[src/rtl/mcu_pkg.sv]
// mcu_pkg: shared constants for the multi-cycle MIPS main control unit.
// Holds the 4-bit state encoding, opcode constants, ALU op codes, pc_src and
// alu_src_b mux codes, fault codes and a helper that flags the states that
// wait on the memory handshake.
package mcu_pkg;

    typedef logic [3:0] state_t;

    localparam state_t S_FETCH  = 4'd0;
    localparam state_t S_DECODE = 4'd1;
    localparam state_t S_MEMADR = 4'd2;
    localparam state_t S_MEMRD  = 4'd3;
    localparam state_t S_MEMWB  = 4'd4;
    localparam state_t S_MEMWR  = 4'd5;
    localparam state_t S_EXEC   = 4'd6;
    localparam state_t S_ALUWB  = 4'd7;
    localparam state_t S_BRANCH = 4'd8;
    localparam state_t S_JUMP   = 4'd9;
    localparam state_t S_ADDIEX = 4'd10;
    localparam state_t S_ADDIWB = 4'd11;
    localparam state_t S_TRAP   = 4'd12;

    localparam logic [5:0] OP_RTYPE = 6'b000000;
    localparam logic [5:0] OP_LW    = 6'b100011;
    localparam logic [5:0] OP_SW    = 6'b101011;
    localparam logic [5:0] OP_BEQ   = 6'b000100;
    localparam logic [5:0] OP_J     = 6'b000010;
    localparam logic [5:0] OP_ADDI  = 6'b001000;

    localparam logic [1:0] ALU_ADD   = 2'd0;
    localparam logic [1:0] ALU_SUB   = 2'd1;
    localparam logic [1:0] ALU_FUNCT = 2'd2;

    localparam logic [1:0] PC_SRC_ALU    = 2'b00;
    localparam logic [1:0] PC_SRC_ALUOUT = 2'b01;
    localparam logic [1:0] PC_SRC_JUMP   = 2'b10;

    localparam logic [1:0] SRCB_RT    = 2'b00;
    localparam logic [1:0] SRCB_FOUR  = 2'b01;
    localparam logic [1:0] SRCB_IMM   = 2'b10;
    localparam logic [1:0] SRCB_IMMSH = 2'b11;

    localparam logic [1:0] FAULT_NONE    = 2'b00;
    localparam logic [1:0] FAULT_ILLEGAL = 2'b01;
    localparam logic [1:0] FAULT_MEMTO   = 2'b10;

    // States that stall on mem_ready and therefore run the wait counter.
    function automatic logic is_wait_state(input state_t s);
        return (s == S_FETCH) || (s == S_MEMRD) || (s == S_MEMWR);
    endfunction

endpackage

[src/rtl/mcu_out_dec.sv]
// mcu_out_dec: combinational decode of the FSM state into the datapath
// control strobes (Moore outputs).
// Ports:
//   state      - current FSM state
//   fetch_rdy  - mem_ready already gated by reset; drives pc_wr/ir_wr in FETCH
//   pc_wr .. alu_op - datapath control strobes
module mcu_out_dec
    import mcu_pkg::*;
#(
    parameter int ALUOP_W = 2
) (
    input  state_t             state,
    input  logic               fetch_rdy,
    output logic               pc_wr,
    output logic               pc_wr_cond,
    output logic [1:0]         pc_src,
    output logic               i_or_d,
    output logic               mem_rd,
    output logic               mem_wr,
    output logic               ir_wr,
    output logic               reg_dst,
    output logic               reg_wr,
    output logic               mem_to_reg,
    output logic               alu_src_a,
    output logic [1:0]         alu_src_b,
    output logic [ALUOP_W-1:0] alu_op
);

    logic [1:0] alu_code;

    assign alu_op = ALUOP_W'(alu_code);

    always_comb begin
        pc_wr      = 1'b0;
        pc_wr_cond = 1'b0;
        pc_src     = PC_SRC_ALU;
        i_or_d     = 1'b0;
        mem_rd     = 1'b0;
        mem_wr     = 1'b0;
        ir_wr      = 1'b0;
        reg_dst    = 1'b0;
        reg_wr     = 1'b0;
        mem_to_reg = 1'b0;
        alu_src_a  = 1'b0;
        alu_src_b  = SRCB_RT;
        alu_code   = ALU_ADD;

        case (state)
            S_FETCH: begin
                mem_rd    = 1'b1;
                alu_src_b = SRCB_FOUR;
                ir_wr     = fetch_rdy;
                pc_wr     = fetch_rdy;
            end
            S_DECODE: begin
                alu_src_b = SRCB_IMMSH;
            end
            S_MEMADR: begin
                alu_src_a = 1'b1;
                alu_src_b = SRCB_IMM;
            end
            S_MEMRD: begin
                mem_rd = 1'b1;
                i_or_d = 1'b1;
            end
            S_MEMWB: begin
                reg_wr     = 1'b1;
                mem_to_reg = 1'b1;
            end
            S_MEMWR: begin
                mem_wr = 1'b1;
                i_or_d = 1'b1;
            end
            S_EXEC: begin
                alu_src_a = 1'b1;
                alu_code  = ALU_FUNCT;
            end
            S_ALUWB: begin
                reg_wr  = 1'b1;
                reg_dst = 1'b1;
            end
            S_BRANCH: begin
                alu_src_a  = 1'b1;
                alu_code   = ALU_SUB;
                pc_wr_cond = 1'b1;
                pc_src     = PC_SRC_ALUOUT;
            end
            S_JUMP: begin
                pc_wr  = 1'b1;
                pc_src = PC_SRC_JUMP;
            end
            S_ADDIEX: begin
                alu_src_a = 1'b1;
                alu_src_b = SRCB_IMM;
            end
            S_ADDIWB: begin
                reg_wr = 1'b1;
            end
            default: begin
                // TRAP and unused encodings: everything stays at its default.
            end
        endcase
    end

endmodule

[src/rtl/mcu_fsm.sv]
// mcu_fsm: multi-cycle main control unit for the MIPS core. Sequences each
// instruction through fetch/decode/execute/memory/writeback, with a memory
// ready handshake, optional wait timeout and a sticky fault trap.
// Ports:
//   clk, rst_n        - clock, async active-low reset
//   op                - opcode from the instruction register
//   mem_ready         - memory completes/accepts the access this cycle
//   pc_wr .. alu_op   - datapath control strobes (from mcu_out_dec)
//   fault, fault_code - sticky trap flag and cause
//   state             - current state, for debug
//
// state  | meaning
// FETCH  | read instruction at PC, PC+4; waits on mem_ready
// DECODE | read registers, compute branch target, dispatch on opcode
// MEMADR | compute lw/sw effective address
// MEMRD  | data memory read; waits on mem_ready
// MEMWB  | write loaded data to rt
// MEMWR  | data memory write; waits on mem_ready
// EXEC   | R-type ALU operation
// ALUWB  | write ALU result to rd
// BRANCH | compare rs/rt, conditional PC write
// JUMP   | unconditional PC write with jump target
// ADDIEX | addi ALU operation
// ADDIWB | write addi result to rt
// TRAP   | illegal opcode or memory timeout; left only by reset
module mcu_fsm
    import mcu_pkg::*;
#(
    parameter int ALUOP_W  = 2,
    parameter int IMM_EN   = 1,
    parameter int WAIT_MAX = 0
) (
    input  logic               clk,
    input  logic               rst_n,
    input  logic [5:0]         op,
    input  logic               mem_ready,
    output logic               pc_wr,
    output logic               pc_wr_cond,
    output logic [1:0]         pc_src,
    output logic               i_or_d,
    output logic               mem_rd,
    output logic               mem_wr,
    output logic               ir_wr,
    output logic               reg_dst,
    output logic               reg_wr,
    output logic               mem_to_reg,
    output logic               alu_src_a,
    output logic [1:0]         alu_src_b,
    output logic [ALUOP_W-1:0] alu_op,
    output logic               fault,
    output logic [1:0]         fault_code,
    output logic [3:0]         state
);

    localparam int             CW      = (WAIT_MAX > 0) ? $clog2(WAIT_MAX + 1) : 1;
    localparam logic [CW-1:0]  CNT_MAX = CW'(WAIT_MAX);

    state_t        state_q;
    state_t        state_nxt;
    logic [CW-1:0] cnt_q;
    logic          fault_q;
    logic [1:0]    fault_code_q;
    logic [1:0]    code_nxt;
    logic          waiting;
    logic          timeout;
    logic          fetch_rdy;

    assign waiting = is_wait_state(state_q);
    // mem_ready arriving on the last allowed cycle wins over the timeout.
    assign timeout = (WAIT_MAX > 0) && waiting && !mem_ready && (cnt_q == CNT_MAX);

    always_comb begin
        state_nxt = state_q;
        code_nxt  = fault_code_q;
        case (state_q)
            S_FETCH: begin
                if (mem_ready) begin
                    state_nxt = S_DECODE;
                end else if (timeout) begin
                    state_nxt = S_TRAP;
                    code_nxt  = FAULT_MEMTO;
                end
            end
            S_DECODE: begin
                case (op)
                    OP_LW, OP_SW: state_nxt = S_MEMADR;
                    OP_RTYPE:     state_nxt = S_EXEC;
                    OP_BEQ:       state_nxt = S_BRANCH;
                    OP_J:         state_nxt = S_JUMP;
                    OP_ADDI: begin
                        if (IMM_EN != 0) begin
                            state_nxt = S_ADDIEX;
                        end else begin
                            state_nxt = S_TRAP;
                            code_nxt  = FAULT_ILLEGAL;
                        end
                    end
                    default: begin
                        state_nxt = S_TRAP;
                        code_nxt  = FAULT_ILLEGAL;
                    end
                endcase
            end
            // op is stable until the next FETCH, so anything not lw here is sw.
            S_MEMADR: state_nxt = (op == OP_LW) ? S_MEMRD : S_MEMWR;
            S_MEMRD: begin
                if (mem_ready) begin
                    state_nxt = S_MEMWB;
                end else if (timeout) begin
                    state_nxt = S_TRAP;
                    code_nxt  = FAULT_MEMTO;
                end
            end
            S_MEMWB:  state_nxt = S_FETCH;
            S_MEMWR: begin
                if (mem_ready) begin
                    state_nxt = S_FETCH;
                end else if (timeout) begin
                    state_nxt = S_TRAP;
                    code_nxt  = FAULT_MEMTO;
                end
            end
            S_EXEC:   state_nxt = S_ALUWB;
            S_ALUWB:  state_nxt = S_FETCH;
            S_BRANCH: state_nxt = S_FETCH;
            S_JUMP:   state_nxt = S_FETCH;
            S_ADDIEX: state_nxt = S_ADDIWB;
            S_ADDIWB: state_nxt = S_FETCH;
            S_TRAP:   state_nxt = S_TRAP;
            default:  state_nxt = S_FETCH;
        endcase
    end

    always_ff @(posedge clk or negedge rst_n) begin
        if (!rst_n) begin
            state_q      <= S_FETCH;
            cnt_q        <= '0;
            fault_q      <= 1'b0;
            fault_code_q <= FAULT_NONE;
        end else begin
            state_q      <= state_nxt;
            fault_code_q <= code_nxt;
            fault_q      <= fault_q | (state_nxt == S_TRAP);
            // Counter saturates at CNT_MAX; with WAIT_MAX=0 it stays at zero.
            if ((state_nxt != state_q) || mem_ready || !waiting) begin
                cnt_q <= '0;
            end else if (cnt_q != CNT_MAX) begin
                cnt_q <= cnt_q + CW'(1);
            end
        end
    end

    // pc_wr/ir_wr must stay low while reset is held, even with mem_ready high.
    assign fetch_rdy  = mem_ready & rst_n;
    assign fault      = fault_q;
    assign fault_code = fault_code_q;
    assign state      = state_q;

    mcu_out_dec #(
        .ALUOP_W (ALUOP_W)
    ) u_out_dec (
        .state      (state_q),
        .fetch_rdy  (fetch_rdy),
        .pc_wr      (pc_wr),
        .pc_wr_cond (pc_wr_cond),
        .pc_src     (pc_src),
        .i_or_d     (i_or_d),
        .mem_rd     (mem_rd),
        .mem_wr     (mem_wr),
        .ir_wr      (ir_wr),
        .reg_dst    (reg_dst),
        .reg_wr     (reg_wr),
        .mem_to_reg (mem_to_reg),
        .alu_src_a  (alu_src_a),
        .alu_src_b  (alu_src_b),
        .alu_op     (alu_op)
    );

endmodule

[config.mk]
export PLATFORM = ihp-sg13g2
export DESIGN_NAME = mcu_fsm
export DESIGN_NICKNAME = d
export VERILOG_FILES = /design/src/rtl/mcu_pkg.sv /design/src/rtl/mcu_out_dec.sv /design/src/rtl/mcu_fsm.sv
export SDC_FILE = /design/constraint.sdc
export NUM_CORES = 1
export LEC_CHECK = 0
export ABC_AREA = 1
export BUFFER_PORTS_ARGS = -buffer_cell sg13g2_buf_2
export CELL_PAD_IN_SITES_DETAIL_PLACEMENT = 1
export CELL_PAD_IN_SITES_GLOBAL_PLACEMENT = 1
export CORE_AREA = 30 30 93 96
export CTS_CLUSTER_DIAMETER = 150
export CTS_CLUSTER_SIZE = 6
export DETAILED_ROUTE_END_ITERATION = 12
export DIE_AREA = 0 0 123 126
export PLACE_DENSITY = 0.66
export SETUP_SLACK_MARGIN = 0.2
export SLEW_MARGIN = 20
export SYNTH_ARGS = -nofsm -noshare
export SYNTH_HDL_FRONTEND = slang
export SYNTH_SLANG_ARGS = --single-unit
[constraint.sdc]
create_clock -name clk -period 0.9 [get_ports clk]
set_input_delay 0.18 -clock clk [delete_from_list [all_inputs] [get_ports clk]]
set_output_delay 0.18 -clock clk [all_outputs]
set_load 0.02 [all_outputs]
# Word-level counts from Yosys, hierarchy flattened
# Index checks and enable logic that the tools add are counted.
[op_classes] eq_ne=18 bitwise=3 mux=19 n_reduce_logical=10
[ops] operator="case mux 4 bit (8 select lines)" count=1
[ops] operator="== test 4 bit (second input constant)" count=6
[ops] operator="case mux 4 bit (5 select lines)" count=1
[ops] operator="== test 4 x 3 -> 1 bit (second input constant)" count=4
[ops] operator="== test 6 bit (second input constant)" count=2
[ops] operator="two-way mux 4 bit" count=3
[ops] operator="two-way mux 1 bit" count=9
[ops] operator="== test 4 x 2 -> 1 bit (second input constant)" count=2
[ops] operator="case mux 2 bit (2 select lines)" count=2
[ops] operator="OR reduction 2 bit" count=4
[ops] operator="== test 6 x 2 -> 1 bit (second input constant)" count=1
[ops] operator="== test 6 x 3 -> 1 bit (second input constant)" count=1
[ops] operator="== test 6 x 4 -> 1 bit (second input constant)" count=1
[ops] operator="zero test 6 bit" count=1
[ops] operator="case mux 2 bit (3 select lines)" count=1
[ops] operator="OR reduction 6 bit" count=1
[ops] operator="== test 4 x 1 -> 1 bit (second input constant)" count=1
[ops] operator="zero test 4 bit" count=1
[ops] operator="OR reduction 4 bit" count=1
[ops] operator="two-way mux 3 bit" count=1
[ops] operator="OR reduction 3 bit" count=1
[ops] operator="case mux 1 bit (2 select lines)" count=1
[ops] operator="AND reduction 2 bit" count=1
[ops] operator="bitwise AND 1 bit" count=1
[ops] operator="other kinds (2)" count=2
[word_totals] output_inout_bits=23 inputBits=9 elab_cells=53 register_bits=6

# Logic depth before layout (Yosys ltp)
# Gate-level depths: netlist of the first run.
[depth] word_depth=6 ltp_mapped=10

# Cells and area by module
# From an unflattened synthesis of the first run, not the netlist that was laid out.
[hier_totals] hier_cells=117 hier_area_um2=1222.9
[by_module_without_submodules] mod="mcu_fsm" seq_area_each_um2=293.9 cells_each=77 n_inst=1 area_each_um2=903.6
[by_module_without_submodules] mod="mcu_out_dec" seq_area_each_um2=0.0 cells_each=40 n_inst=1 area_each_um2=319.3

# Least setup slack after synthesis of the first run
# No wires, ideal clock.
[synth_timing] path_kind="flip-flop to output port" start="register state_q[2], in the netlist state[2]" end="output port pc_wr" path_slack_ns=-0.115 path_buffers=0 path_stages_with_launch=6 arrival_ns=0.835 cell_sequence="dfrbpq_1 > nor2_2 > inv_4 > nor3_1 > and2_1 > or2_1"
[synth_between] elab_chain_cells=2 word_cells_on_any_way=3
[synth_lines] element="start, declared" line_no="mcu_fsm.sv:58" source="state_t state_q;"
[synth_lines] element="start signal, assigned" line_no="mcu_fsm.sv:141" source="state_q <= state_nxt;"
[synth_lines] element="== test 4 bit or zero test 4 bit (tied branches)" line_no="mcu_out_dec.sv:48" source="case (state)"
[synth_lines] element="case mux 1 bit (2 select lines) *" line_no="mcu_out_dec.sv:48"
[synth_lines] element="end, declared" line_no="mcu_fsm.sv:37" source="output logic pc_wr,"
# Every way passes the cells marked *; elsewhere a longest branch is shown, timed or not.

# Final worst setup path of the first run
[layout_timing] start="register state_q[2], in the netlist state[2]" end="register state_q[1], in the netlist state[1]"
[layout_between] elab_chain_cells=2 word_cells_on_any_way=9
[layout_lines] element="== test 4 bit, or another cell as far along" line_no="mcu_fsm.sv:75" source="case (state_q)"
[layout_lines] element="case mux 4 bit (8 select lines) *" line_no="mcu_fsm.sv:75"
[layout_lines] element="net state_nxt[1]" line_no="mcu_fsm.sv:59" source="state_t state_nxt;"
# The timed path passes the listed nets; every way through them passes the cells marked *.
# A chain may end at the register's enable or synchronous reset.

==> results of run 1 <==
## synth_stat cells (2+ instances only)
master,number,share of area
nor2_2,7,0.074
a21oi_1,2,0.018
inv_1,11,0.059
dfrbpq_1,6,0.29
or2_1,2,0.018
nor2b_1,2,0.018
nand2b_1,2,0.018
nor3_1,3,0.027
nand3_1,3,0.027
nand2_2,3,0.032
nand2_1,15,0.11
o21ai_1,3,0.027
nor2_1,19,0.13
buf_1,3,0.021
nand4_1,2,0.021
inv_2,5,0.035
## worst max-delay path: stages, from the launching register on
cell and delay, ns:
dfrbpq_2 0.20, buf_8 0.09, nand2_2 0.05, inv_2 0.04, o21ai_1 0.18, buf_1 0.12
buf_1 0.07, buf_1 0.07, buf_1 0.07, nand4_1 0.12
## state kept, by name (all words and copies together), names as in the netlist
name and flops:
fault 1, state 4, fault_code 1
## final cells by class
| type | count | area, um2 | share of cell area |
|---|---|---|---|
| timing repair buffer | 80 | 918 | 0.450 |
| multi-input combinational | 68 | 660 | 0.324 |
| sequential | 6 | 301 | 0.148 |
| inverter | 17 | 118 | 0.0578 |
| clock buffer | 4 | 34.5 | 0.0169 |
| tie | 1 | 7.26 | 0.00356 |
## metal layers
metal	wire length (um)	global-route usage	up-vias	share of wire
Metal1	-	-	452	-
Metal2	2990	0.104	421	0.66
Metal3	1460	0.0414	22	0.32
Metal4	113	0	0	0.025
Metal5	0	0	-	0
## what timing repair did
action,in CTS,in global routing
resized for setup,25,19
setup endpoints to repair,22,26
setup buffers,28,7
hold buffers,0,0
pin swaps,22,9
## worst max-delay path by stage
stage	depth (start not counted)	from	endpoint
after CTS	6	state[2]$_DFF_PN0_	pc_wr
after floorplan	5	state[1]$_DFF_PN0_	pc_wr
after global routing	9	state[2]$_DFF_PN0_	state[1]$_DFF_PN0_
final	9	state[2]$_DFF_PN0_	state[1]$_DFF_PN0_
after detailed placement	10	op[0]	fault$_DFF_PN0_
after global placement	11	op[3]	fault$_DFF_PN0_
## through the flow
stage          instances  TNS [ns]
3_3_place_gp         137  -0.00444
4_1_cts              169     -1.65
6_report             176     -2.87
5_1_grt              176     -4.12
3_5_place_dp         137   -0.0560
2_1_floorplan         95         0
## power by group through the flow
stage | combinational, mW | clock (mW) | sequential, mW
3_5_place_dp | 0.859 | 0 | 0.497
4_1_cts | 1.32 | 0.144 | 0.476
6_report | 1.53 | 0.139 | 0.484
3_3_place_gp | 0.852 | 0 | 0.497
5_1_grt | 1.64 | 0.151 | 0.484
2_1_floorplan | 0.478 | 0 | 0.517
## kinds of logic after synthesis
group           count (synthesis)  share of synthesized area
simple gates                   60                      0.496
buf+inv                        20                      0.126
compound gates                  7                     0.0691
flops                           6                      0.287
xor+xnor                        1                     0.0142
other cells                     1                    0.00709
==> key figures, run 1 <==
GRT
  – First-pass GRT wire length: 5950 um
  – Total track usage: 0.0343
  – Initial antenna violation count: 0
  – Number of global-route vias before repair: 877
  – Grt ovf: 0
  – Largest net degree at the start of global routing: 7

Power
  – Logic gate share of total power: 0.711
  – Net Switching: 851 uW
  – P_int: 1.30 mW
  – Sequential share of power: 0.225
  – Switching share of power: 0.395
  – Pwr per Cell Area: 1060 mW/mm2
  – Pleak: 122 nW
  – Tot Pwr: 2.15 mW
  – Clock Power Share: 0.065
  – Max VDD drop: 0.00698 V

STA
  – Rel. slew slack: 0.920
  – Hold_ws: 0.298 ns
  – Final worst-path cycle share: 1.27
  – Max-fanout violation count: 0
  – Max Clk Rate: 872 MHz
  – RSZ-0062 raised after global routing: true
  – Final hold vios: 0
  – Endpoints failing setup: 22
  – Pins Over Slew Limit: 0
  – Final WS setup: -0.247 ns
  – Worst slew pin tran: 0.202 ns
  – Min Tclk post-route: 1.15 ns
  – Worst Skew: 0.00564 ns

Cells and area
  – Diodes inserted: 0
  – Share of layout cells above drive strength 1: 0.517
  – Final instance area: 0.00204 mm2
  – Most frequent cells in the layout: 35 x buf_1, 33 x buf_2, 16 x nor2_2
  – Most common cell after layout, fill and taps aside: buf_1
  – Nets@finish: 186
  – Area growth from synthesis to layout: 99.3%
  – FILL cells: 319
  – Final Core Density: 0.509

Setup path
  – RR Startpoint: state[2]$_DFF_PN0_
  – Reg2reg end: state[1]$_DFF_PN0_
  – Critical path class: flip-flop to flip-flop
  – Critical Path Fanout Max: 4
  – Endpoint class of the critical path: flip-flop
  – Reg2reg setup slack: -0.25 ns
  – WP data required: 0.90 ns
  – Worst r2r path cells: 9
  – Arr. time, crit path: 1.15 ns
  – Startpoint types: flip-flop

Min path
  – Hold_sp: fault$_DFF_PN0_
  – Hold Crit Depth: 2
  – Hold Path Class: flip-flop to flip-flop
  – Hold-critical path endpoint: fault$_DFF_PN0_

Floorplan
  – Die H: 126 um
  – Num rows: 17
  – Die Area: 0.0155 mm2
  – Tap cell count: 0
  – Top Ports: 32
  – Die W: 123 um
  – Core area: 0.00401 mm2
  – Starting Density: 0.255

Route
  – Starting DRT DRC Count: 27
  – Antenna viol nets, final: 0
  – Drt wl/cell: 25.9 um
  – First drt pass iteration count: 4
  – Routed WL: 4560 um
  – Vias: 895
  – Drt via density: 5.09
  – DRC viols: 0

Outcome
  – Violated checks: setup timing
  – Status: finished with violations

Clock network
  – TritonCTS clock tree: done
  – Clk slew on worst S/H paths: 0.04 ns
  – Root Driver: buf_2
  – Inserted Clock Buffers: 3
  – Clk buf depth: 2
  – Clock Latency Late Sink: 0.14 ns
  – CTS H-tree lvls: 1
  – Clk sinks: 6

Synthesis
  – Top FF cell, synth: dfrbpq_1
  – Synth Warn #: 1
  – Synth Cell Area: 0.00102 mm2
  – Syn Inst Count: 95
  – Syn avg cell area: 10.8 um2
  – Post-synthesis sequential area ratio: 0.287
  – Synthesized flop and latch total: 6
  – Post-Syn Nets: 104
  – Synth unique cells: 23

Placed design
  – Placed cell areas: 0.00142 mm2
  – Detailed Place HPWL: 2850 um
  – Port buffer count: 30
  – Gpl congestion: 0.503
  – Pre-CTS WS: -0.0377 ns

Run
  – Number of max-cap violations: 0
No activity file was read; power rests on OpenSTA's default activity.
==> inputs of run 2 (changes only) <==
--- a/config.mk
+++ b/config.mk
@@ -9,11 +9,11 @@
 export BUFFER_PORTS_ARGS = -buffer_cell sg13g2_buf_2
 export CELL_PAD_IN_SITES_DETAIL_PLACEMENT = 1
 export CELL_PAD_IN_SITES_GLOBAL_PLACEMENT = 1
-export CORE_AREA = 30 30 93 96
+export CORE_AREA = 22 22 85 88
 export CTS_CLUSTER_DIAMETER = 150
 export CTS_CLUSTER_SIZE = 6
 export DETAILED_ROUTE_END_ITERATION = 12
-export DIE_AREA = 0 0 123 126
+export DIE_AREA = 0 0 107 110
 export PLACE_DENSITY = 0.66
 export SETUP_SLACK_MARGIN = 0.2
 export SLEW_MARGIN = 20
==> run 2 against run 1 <==
Effect of this change:
- first-iteration DRC count down 7.4%
- critical path type is now flip-flop to primary output
- the run still ends with setup timing unresolved
- register-to-register slack better by 0.15 ns
- highest routed layer unchanged
- via count down 8.6%
- clock power about the same
- core utilization down 1.8 points
==> key figures, run 2 (synthesis gave the netlist of run 1 again) <==
Outcome
  – Status: finished with violations
  – Violated checks: setup timing

Clock network
  – TritonCTS clock tree: done
  – Clk slew on worst S/H paths: 0.05 ns
  – CTS H-tree lvls: 1
  – Clock Latency Late Sink: 0.14 ns
  – Clk buf depth: 2
  – Root Driver: buf_2
  – Inserted Clock Buffers: 3
  – Clk sinks: 6
  – Hold Buf Count CTS: 0

Setup path
  – Endpoint class of the critical path: primary output
  – WP data required: 0.72 ns
  – Critical Path Fanout Max: 5
  – Critical path class: flip-flop to primary output
  – Startpoint types: flip-flop
  – Arr. time, crit path: 0.90 ns

Floorplan
  – Die H: 110 um
  – Num rows: 17
  – Die Area: 0.0118 mm2
  – Core area: 0.00404 mm2
  – Top Ports: 32
  – Die W: 107 um
  – Starting Density: 0.253
  – Tap cell count: 0

Placed design
  – Gpl congestion: 0.496
  – Port buffer count: 30
  – Placed Cells: 134
  – Detailed Place HPWL: 2780 um

Power
  – Max VDD drop: 0.00359 V
  – Pleak: 130 nW
  – Tot Pwr: 2.21 mW
  – Pwr per Cell Area: 1120 mW/mm2

Route
  – Vias: 818
  – Wl on Metal2: 2460 um
  – Drt via density: 4.99
  – Routed WL: 3940 um
  – Antenna viol nets, final: 0
  – WL Metal4: 86 um
  – Starting DRT DRC Count: 25
  – Detail Route Metal3 WL: 1390 um
  – DRC viols: 0
  – First drt pass iteration count: 4
  – Drt wl/cell: 24.0 um

STA
  – Rel. slew slack: 0.935
  – Worst slew pin tran: 0.162 ns
  – Endpoints failing setup: 22
  – Final hold vios: 0
  – Final WS setup: -0.177 ns
  – Min Tclk post-route: 1.08 ns
  – Worst Skew: 0.0114 ns
  – RSZ-0062 raised after global routing: true
  – Final worst-path cycle share: 1.20
  – Max Clk Rate: 929 MHz
  – Pins Over Slew Limit: 0
  – Max-fanout violation count: 0
  – Hold_ws: 0.294 ns

GRT
  – Total track usage: 0.0432
  – First-pass GRT wire length: 5620 um
  – Initial antenna violation count: 0
  – Number of global-route vias before repair: 848
  – Grt ovf: 0
  – Largest net degree at the start of global routing: 7

Cells and area
  – Finished Layout Cells: 164
  – Max FFs per register: 4
  – Diodes inserted: 0
  – Final Core Density: 0.491
  – Area growth from synthesis to layout: 93.8%
  – Multi-input gate area: 677 um2
  – Most frequent cells in the layout: 30 x buf_2, 23 x buf_1, 18 x nor2_2
  – Nets@finish: 174
  – FILL cells: 303
  – Seq. cell area: 301 um2
  – Share of layout cells above drive strength 1: 0.573
  – Most common cell after layout, fill and taps aside: buf_2

Min path
  – Hold Path Class: flip-flop to flip-flop

Run
  – Number of max-cap violations: 0
==> run 2: cell count changes in the layout (fill, tap and decap cells not counted) <==
| cell | change |
|---|---|
| a21oi_1 | -1 |
| a21oi_2 | +1 |
| buf_1 | -12 |
| buf_2 | -3 |
| buf_4 | +3 |
| inv_1 | +1 |
| inv_2 | -1 |
| nand2_1 | -1 |
| nand2_2 | +1 |
| nor2_1 | -2 |
| nor2_2 | +2 |
==> run 2: final cells by class <==
cell class                 count  area share
clock buffer                   4      0.0174
multi-input combinational     68       0.341
timing repair buffer          68       0.427
tie                            1     0.00366
sequential                     6       0.152
inverter                      17      0.0586
==> run 2: what timing repair did <==
action                     in CTS  in global routing
resized for setup              23                 21
gates cloned                    0                  0
setup buffers                  22                  4
setup endpoints to repair      22                 26
pin swaps                      18                  8
==> run 2: stage by stage <==
step	TNS [ns]	area, um2	setup WS (ns)
floorplan	0	1070	0.0155
global placement	-0.00900	1400	-0.00900
detailed placement	-0.0528	1400	-0.0494
finish	-1.92	1980	-0.177
global route	-3.16	1980	-0.223
CTS	-1.18	1790	-0.123
==> run 2: critical path, cell delays in order, from the launching register on <==
cell and delay [ns]:
dfrbpq_2 0.22, buf_2 0.09, nor2_2 0.04, o21ai_1 0.13
nand3b_1 0.14, buf_2 0.14
==> run 2: path summary, 6_finish.rpt <==
path / from / endpoint / slack, ns / depth (start not counted)
setup / recovery: state[2]$_DFF_PN0_ / alu_src_a / -0.18 / 5
hold / removal: fault$_DFF_PN0_ / fault$_DFF_PN0_ / 0.29 / 2
setup reg to reg: state[0]$_DFF_PN0_ / fault$_DFF_PN0_ / -0.10 / 10
hold reg to reg: fault$_DFF_PN0_ / fault$_DFF_PN0_ / 0.29 / 2
max in group asynchronous: rst_n / state[2]$_DFF_PN0_ / 0.47 / 2
min in group asynchronous: rst_n / state[3]$_DFF_PN0_ / 0.40 / 2
==> run 2: metal layers <==
metal	vias up	global-route usage	part of all wire
Metal5	-	0	0
Metal4	0	0.00613	0.022
Metal3	10	0.0532	0.35
Metal2	379	0.122	0.62
Metal1	429	-	-
==> run 2: report_power, final <==
group | internal (mW) | total (mW) | switching (mW)
registers | 0.437 | 0.493 | 0.0558
clock network | 0.0778 | 0.137 | 0.0588
logic | 0.851 | 1.58 | 0.730
total | 1.37 | 2.21 | 0.845
==> inputs of run 3 (changes only) <==
--- a/config.mk
+++ b/config.mk
@@ -7,16 +7,18 @@
 export LEC_CHECK = 0
 export ABC_AREA = 1
 export BUFFER_PORTS_ARGS = -buffer_cell sg13g2_buf_2
+export CAP_MARGIN = 20
 export CELL_PAD_IN_SITES_DETAIL_PLACEMENT = 1
 export CELL_PAD_IN_SITES_GLOBAL_PLACEMENT = 1
-export CORE_AREA = 22 22 85 88
+export CORE_MARGIN = 22
+export CORE_UTILIZATION = 31
 export CTS_CLUSTER_DIAMETER = 150
 export CTS_CLUSTER_SIZE = 6
 export DETAILED_ROUTE_END_ITERATION = 12
-export DIE_AREA = 0 0 107 110
-export PLACE_DENSITY = 0.66
+export PLACE_DENSITY = 0.73
 export SETUP_SLACK_MARGIN = 0.2
 export SLEW_MARGIN = 20
 export SYNTH_ARGS = -nofsm -noshare
 export SYNTH_HDL_FRONTEND = slang
+export SYNTH_HIERARCHICAL = 1
 export SYNTH_SLANG_ARGS = --single-unit
==> run 3 against run 2 <==
Effect of this change:
- the run still ends with setup timing unresolved
- global-route usage up 0.81 points
- largest power group unchanged
- clock skew decreased by 0.0050 ns
- fmax grew 3.6%
- via count rose by 13%
==> key figures, run 3 <==
Outcome
  – Status: finished with violations
  – Violated checks: setup timing

Route
  – Routed WL: 4540 um
  – Vias: 928
  – First drt pass iteration count: 4
  – Starting DRT DRC Count: 75
  – Antenna viol nets, final: 0
  – Drt wl/cell: 24.8 um
  – DRC viols: 0
  – Drt via density: 5.07

STA
  – Final hold vios: 0
  – Max-fanout violation count: 0
  – Pins Over Slew Limit: 0
  – Hold_ws: 0.297 ns
  – RSZ-0062 raised after global routing: true
  – Final worst-path cycle share: 1.15
  – Final WS setup: -0.139 ns
  – Min Tclk post-route: 1.04 ns
  – Endpoints failing setup: 22
  – Worst Skew: 0.00640 ns
  – Max Clk Rate: 962 MHz
  – Worst slew pin tran: 0.203 ns
  – Rel. slew slack: 0.919

Clock network
  – Root Driver: buf_2
  – Inserted Clock Buffers: 3
  – Clock Latency Late Sink: 0.15 ns
  – Clk buf depth: 2
  – CTS H-tree lvls: 1
  – Hold Buf Count CTS: 0
  – Clk sinks: 6
  – Clk slew on worst S/H paths: 0.05 ns
  – TritonCTS clock tree: done

Synthesis
  – Synth top area share: 0.240
  – Top post-synthesis cells by count: 29 x nand2_1, 16 x inv_1, 12 x nor2_1
  – Synth area leader: dfrbpq_1
  – Post-Syn Nets: 126
  – Compound-Gate Fraction of Synth Area: 0.0148
  – Main combinational cell family by area after synthesis: simple AND/OR/NAND/NOR gates
  – Synth top area cells: dfrbpq_1 24%, nand2_1 17%, nand2_2 8.9%, inv_1 7.1%, nor2_1 7.1%
  – Post-synthesis sequential area ratio: 0.240
  – Simple-gate share of the synthesized area: 0.582
  – Synth Cell Area: 0.00122 mm2
  – Synth Warn #: 4
  – Mux contribution to synthesized area: 0
  – Most instantiated library cell after synthesis: nand2_1
  – Synth unique cells: 22
  – Syn Inst Count: 117
  – Synthesized flop and latch total: 6
  – XOR/XNOR share of the synthesized area: 0.0119
  – Syn avg cell area: 10.5 um2
  – Top FF cell, synth: dfrbpq_1

Power
  – Max VDD drop: 0.00956 V
  – Pwr per Cell Area: 1020 mW/mm2
  – Pleak: 100 nW
  – Tot Pwr: 2.24 mW

Floorplan
  – Top Ports: 32
  – Num rows: 16
  – Die W: 107 um
  – Die H: 107 um
  – Starting Density: 0.324
  – Tap cell count: 0
  – Core area: 0.00377 mm2
  – Die Area: 0.0114 mm2

GRT
  – Grt ovf: 0
  – Total track usage: 0.0513
  – Largest net degree at the start of global routing: 7
  – Number of global-route vias before repair: 946
  – First-pass GRT wire length: 6360 um
  – Initial antenna violation count: 0

Setup path
  – Critical Path Fanout Max: 6
  – WP data required: 0.72 ns
  – Slowest cell on the critical path: dfrbpq_2
  – Arr. time, crit path: 0.86 ns
  – Critical path class: flip-flop to primary output
  – Endpoint class of the critical path: primary output
  – CP max stage delay: 0.24 ns
  – Critical path, cell by cell: inv_4 > nor2_2 > buf_1 > nand2_2 > nand3_1 > buf_2
  – Startpoint types: flip-flop
  – Reg2reg setup slack: -0.11 ns

Placed design
  – Gpl congestion: 0.527
  – Pre-CTS WS: -0.0382 ns
  – Detailed Place HPWL: 3050 um
  – Port buffer count: 30
  – Placed cell areas: 0.00165 mm2

Min path
  – Hold Path Class: flip-flop to flip-flop

Cells and area
  – Max FFs per register: 4
  – Nets@finish: 193
  – Final instance area: 0.00220 mm2
  – Most frequent cells in the layout: 25 x buf_2, 25 x buf_1, 22 x nand2_2
  – Diodes inserted: 0
  – Area growth from synthesis to layout: 79.5%
  – Share of layout cells above drive strength 1: 0.541

Run
  – Number of max-cap violations: 0
-- run 3: path summary, 6_finish.rpt --
| kind | from | end | cells past startpoint |
|---|---|---|---|
| setup / recovery | state[2]$_DFF_PN0_ | alu_src_a | 6 |
| setup reg to reg | state[2]$_DFF_PN0_ | fault$_DFF_PN0_ | 11 |
| hold reg to reg | fault_code[0]$_DFFE_PN0P_ | fault_code[0]$_DFFE_PN0P_ | 1 |
| min in group asynchronous | rst_n | state[2]$_DFF_PN0_ | 2 |
| max in group asynchronous | rst_n | state[1]$_DFF_PN0_ | 2 |
| hold / removal | fault_code[0]$_DFFE_PN0P_ | fault_code[0]$_DFFE_PN0P_ | 1 |
-- run 3: layer usage --
layer | track usage | vias up | routed length [um] | part of all wire
Metal1 | - | 483 | - | -
Metal2 | 0.152 | 442 | 2720 | 0.60
Metal3 | 0.0659 | 3 | 1810 | 0.40
Metal4 | 0 | 0 | 9 | 0.0020
Metal5 | 0 | - | 0 | 0
-- run 3: per-stage QoR --
step	TNS, ns	util	cells
after detailed placement	-0.0545	0.438	158
after CTS	-1.15	0.541	178
after global placement	0	0.438	158
after floorplan	0	-	117
after global routing	-3.32	0.582	183
final	-1.80	0.582	183
-- run 3: cell type report --
class                   instances  area [um2]
clock buffers                   4        34.5
inverters                      23         185
fillers                       284        1580
repair buffers                 65         856
multi-input cells              84         811
tie cells                       1        7.26
flip-flops and latches          6         301
-- run 3: what timing repair did --
action                                  CTS  global route
setup buffers                            16             5
pin swaps                                 7             7
resized for setup                        25            15
endpoints found under the setup margin   26            26
hold endpoints to repair                  0             0
-- run 3: logic make-up after synthesis --
family	after synthesis
other cells	1
xor+xnor	1
simple gates	81
compound gates	2
flops	6
buf+inv	26
-- run 3: worst max-delay path, delay by kind of cell (launching register included) --
| family | cells | cell delay (ns) |
|---|---|---|
| and+or+nand+nor | 3 | 0.21 |
| DFF | 1 | 0.24 |
| buffers and inverters | 3 | 0.25 |
-- run 3: report_power, final --
part | switching [mW] | internal [mW]
Clock | 0.0648 | 0.0779
Combinational | 0.792 | 0.814
Sequential | 0.0566 | 0.429
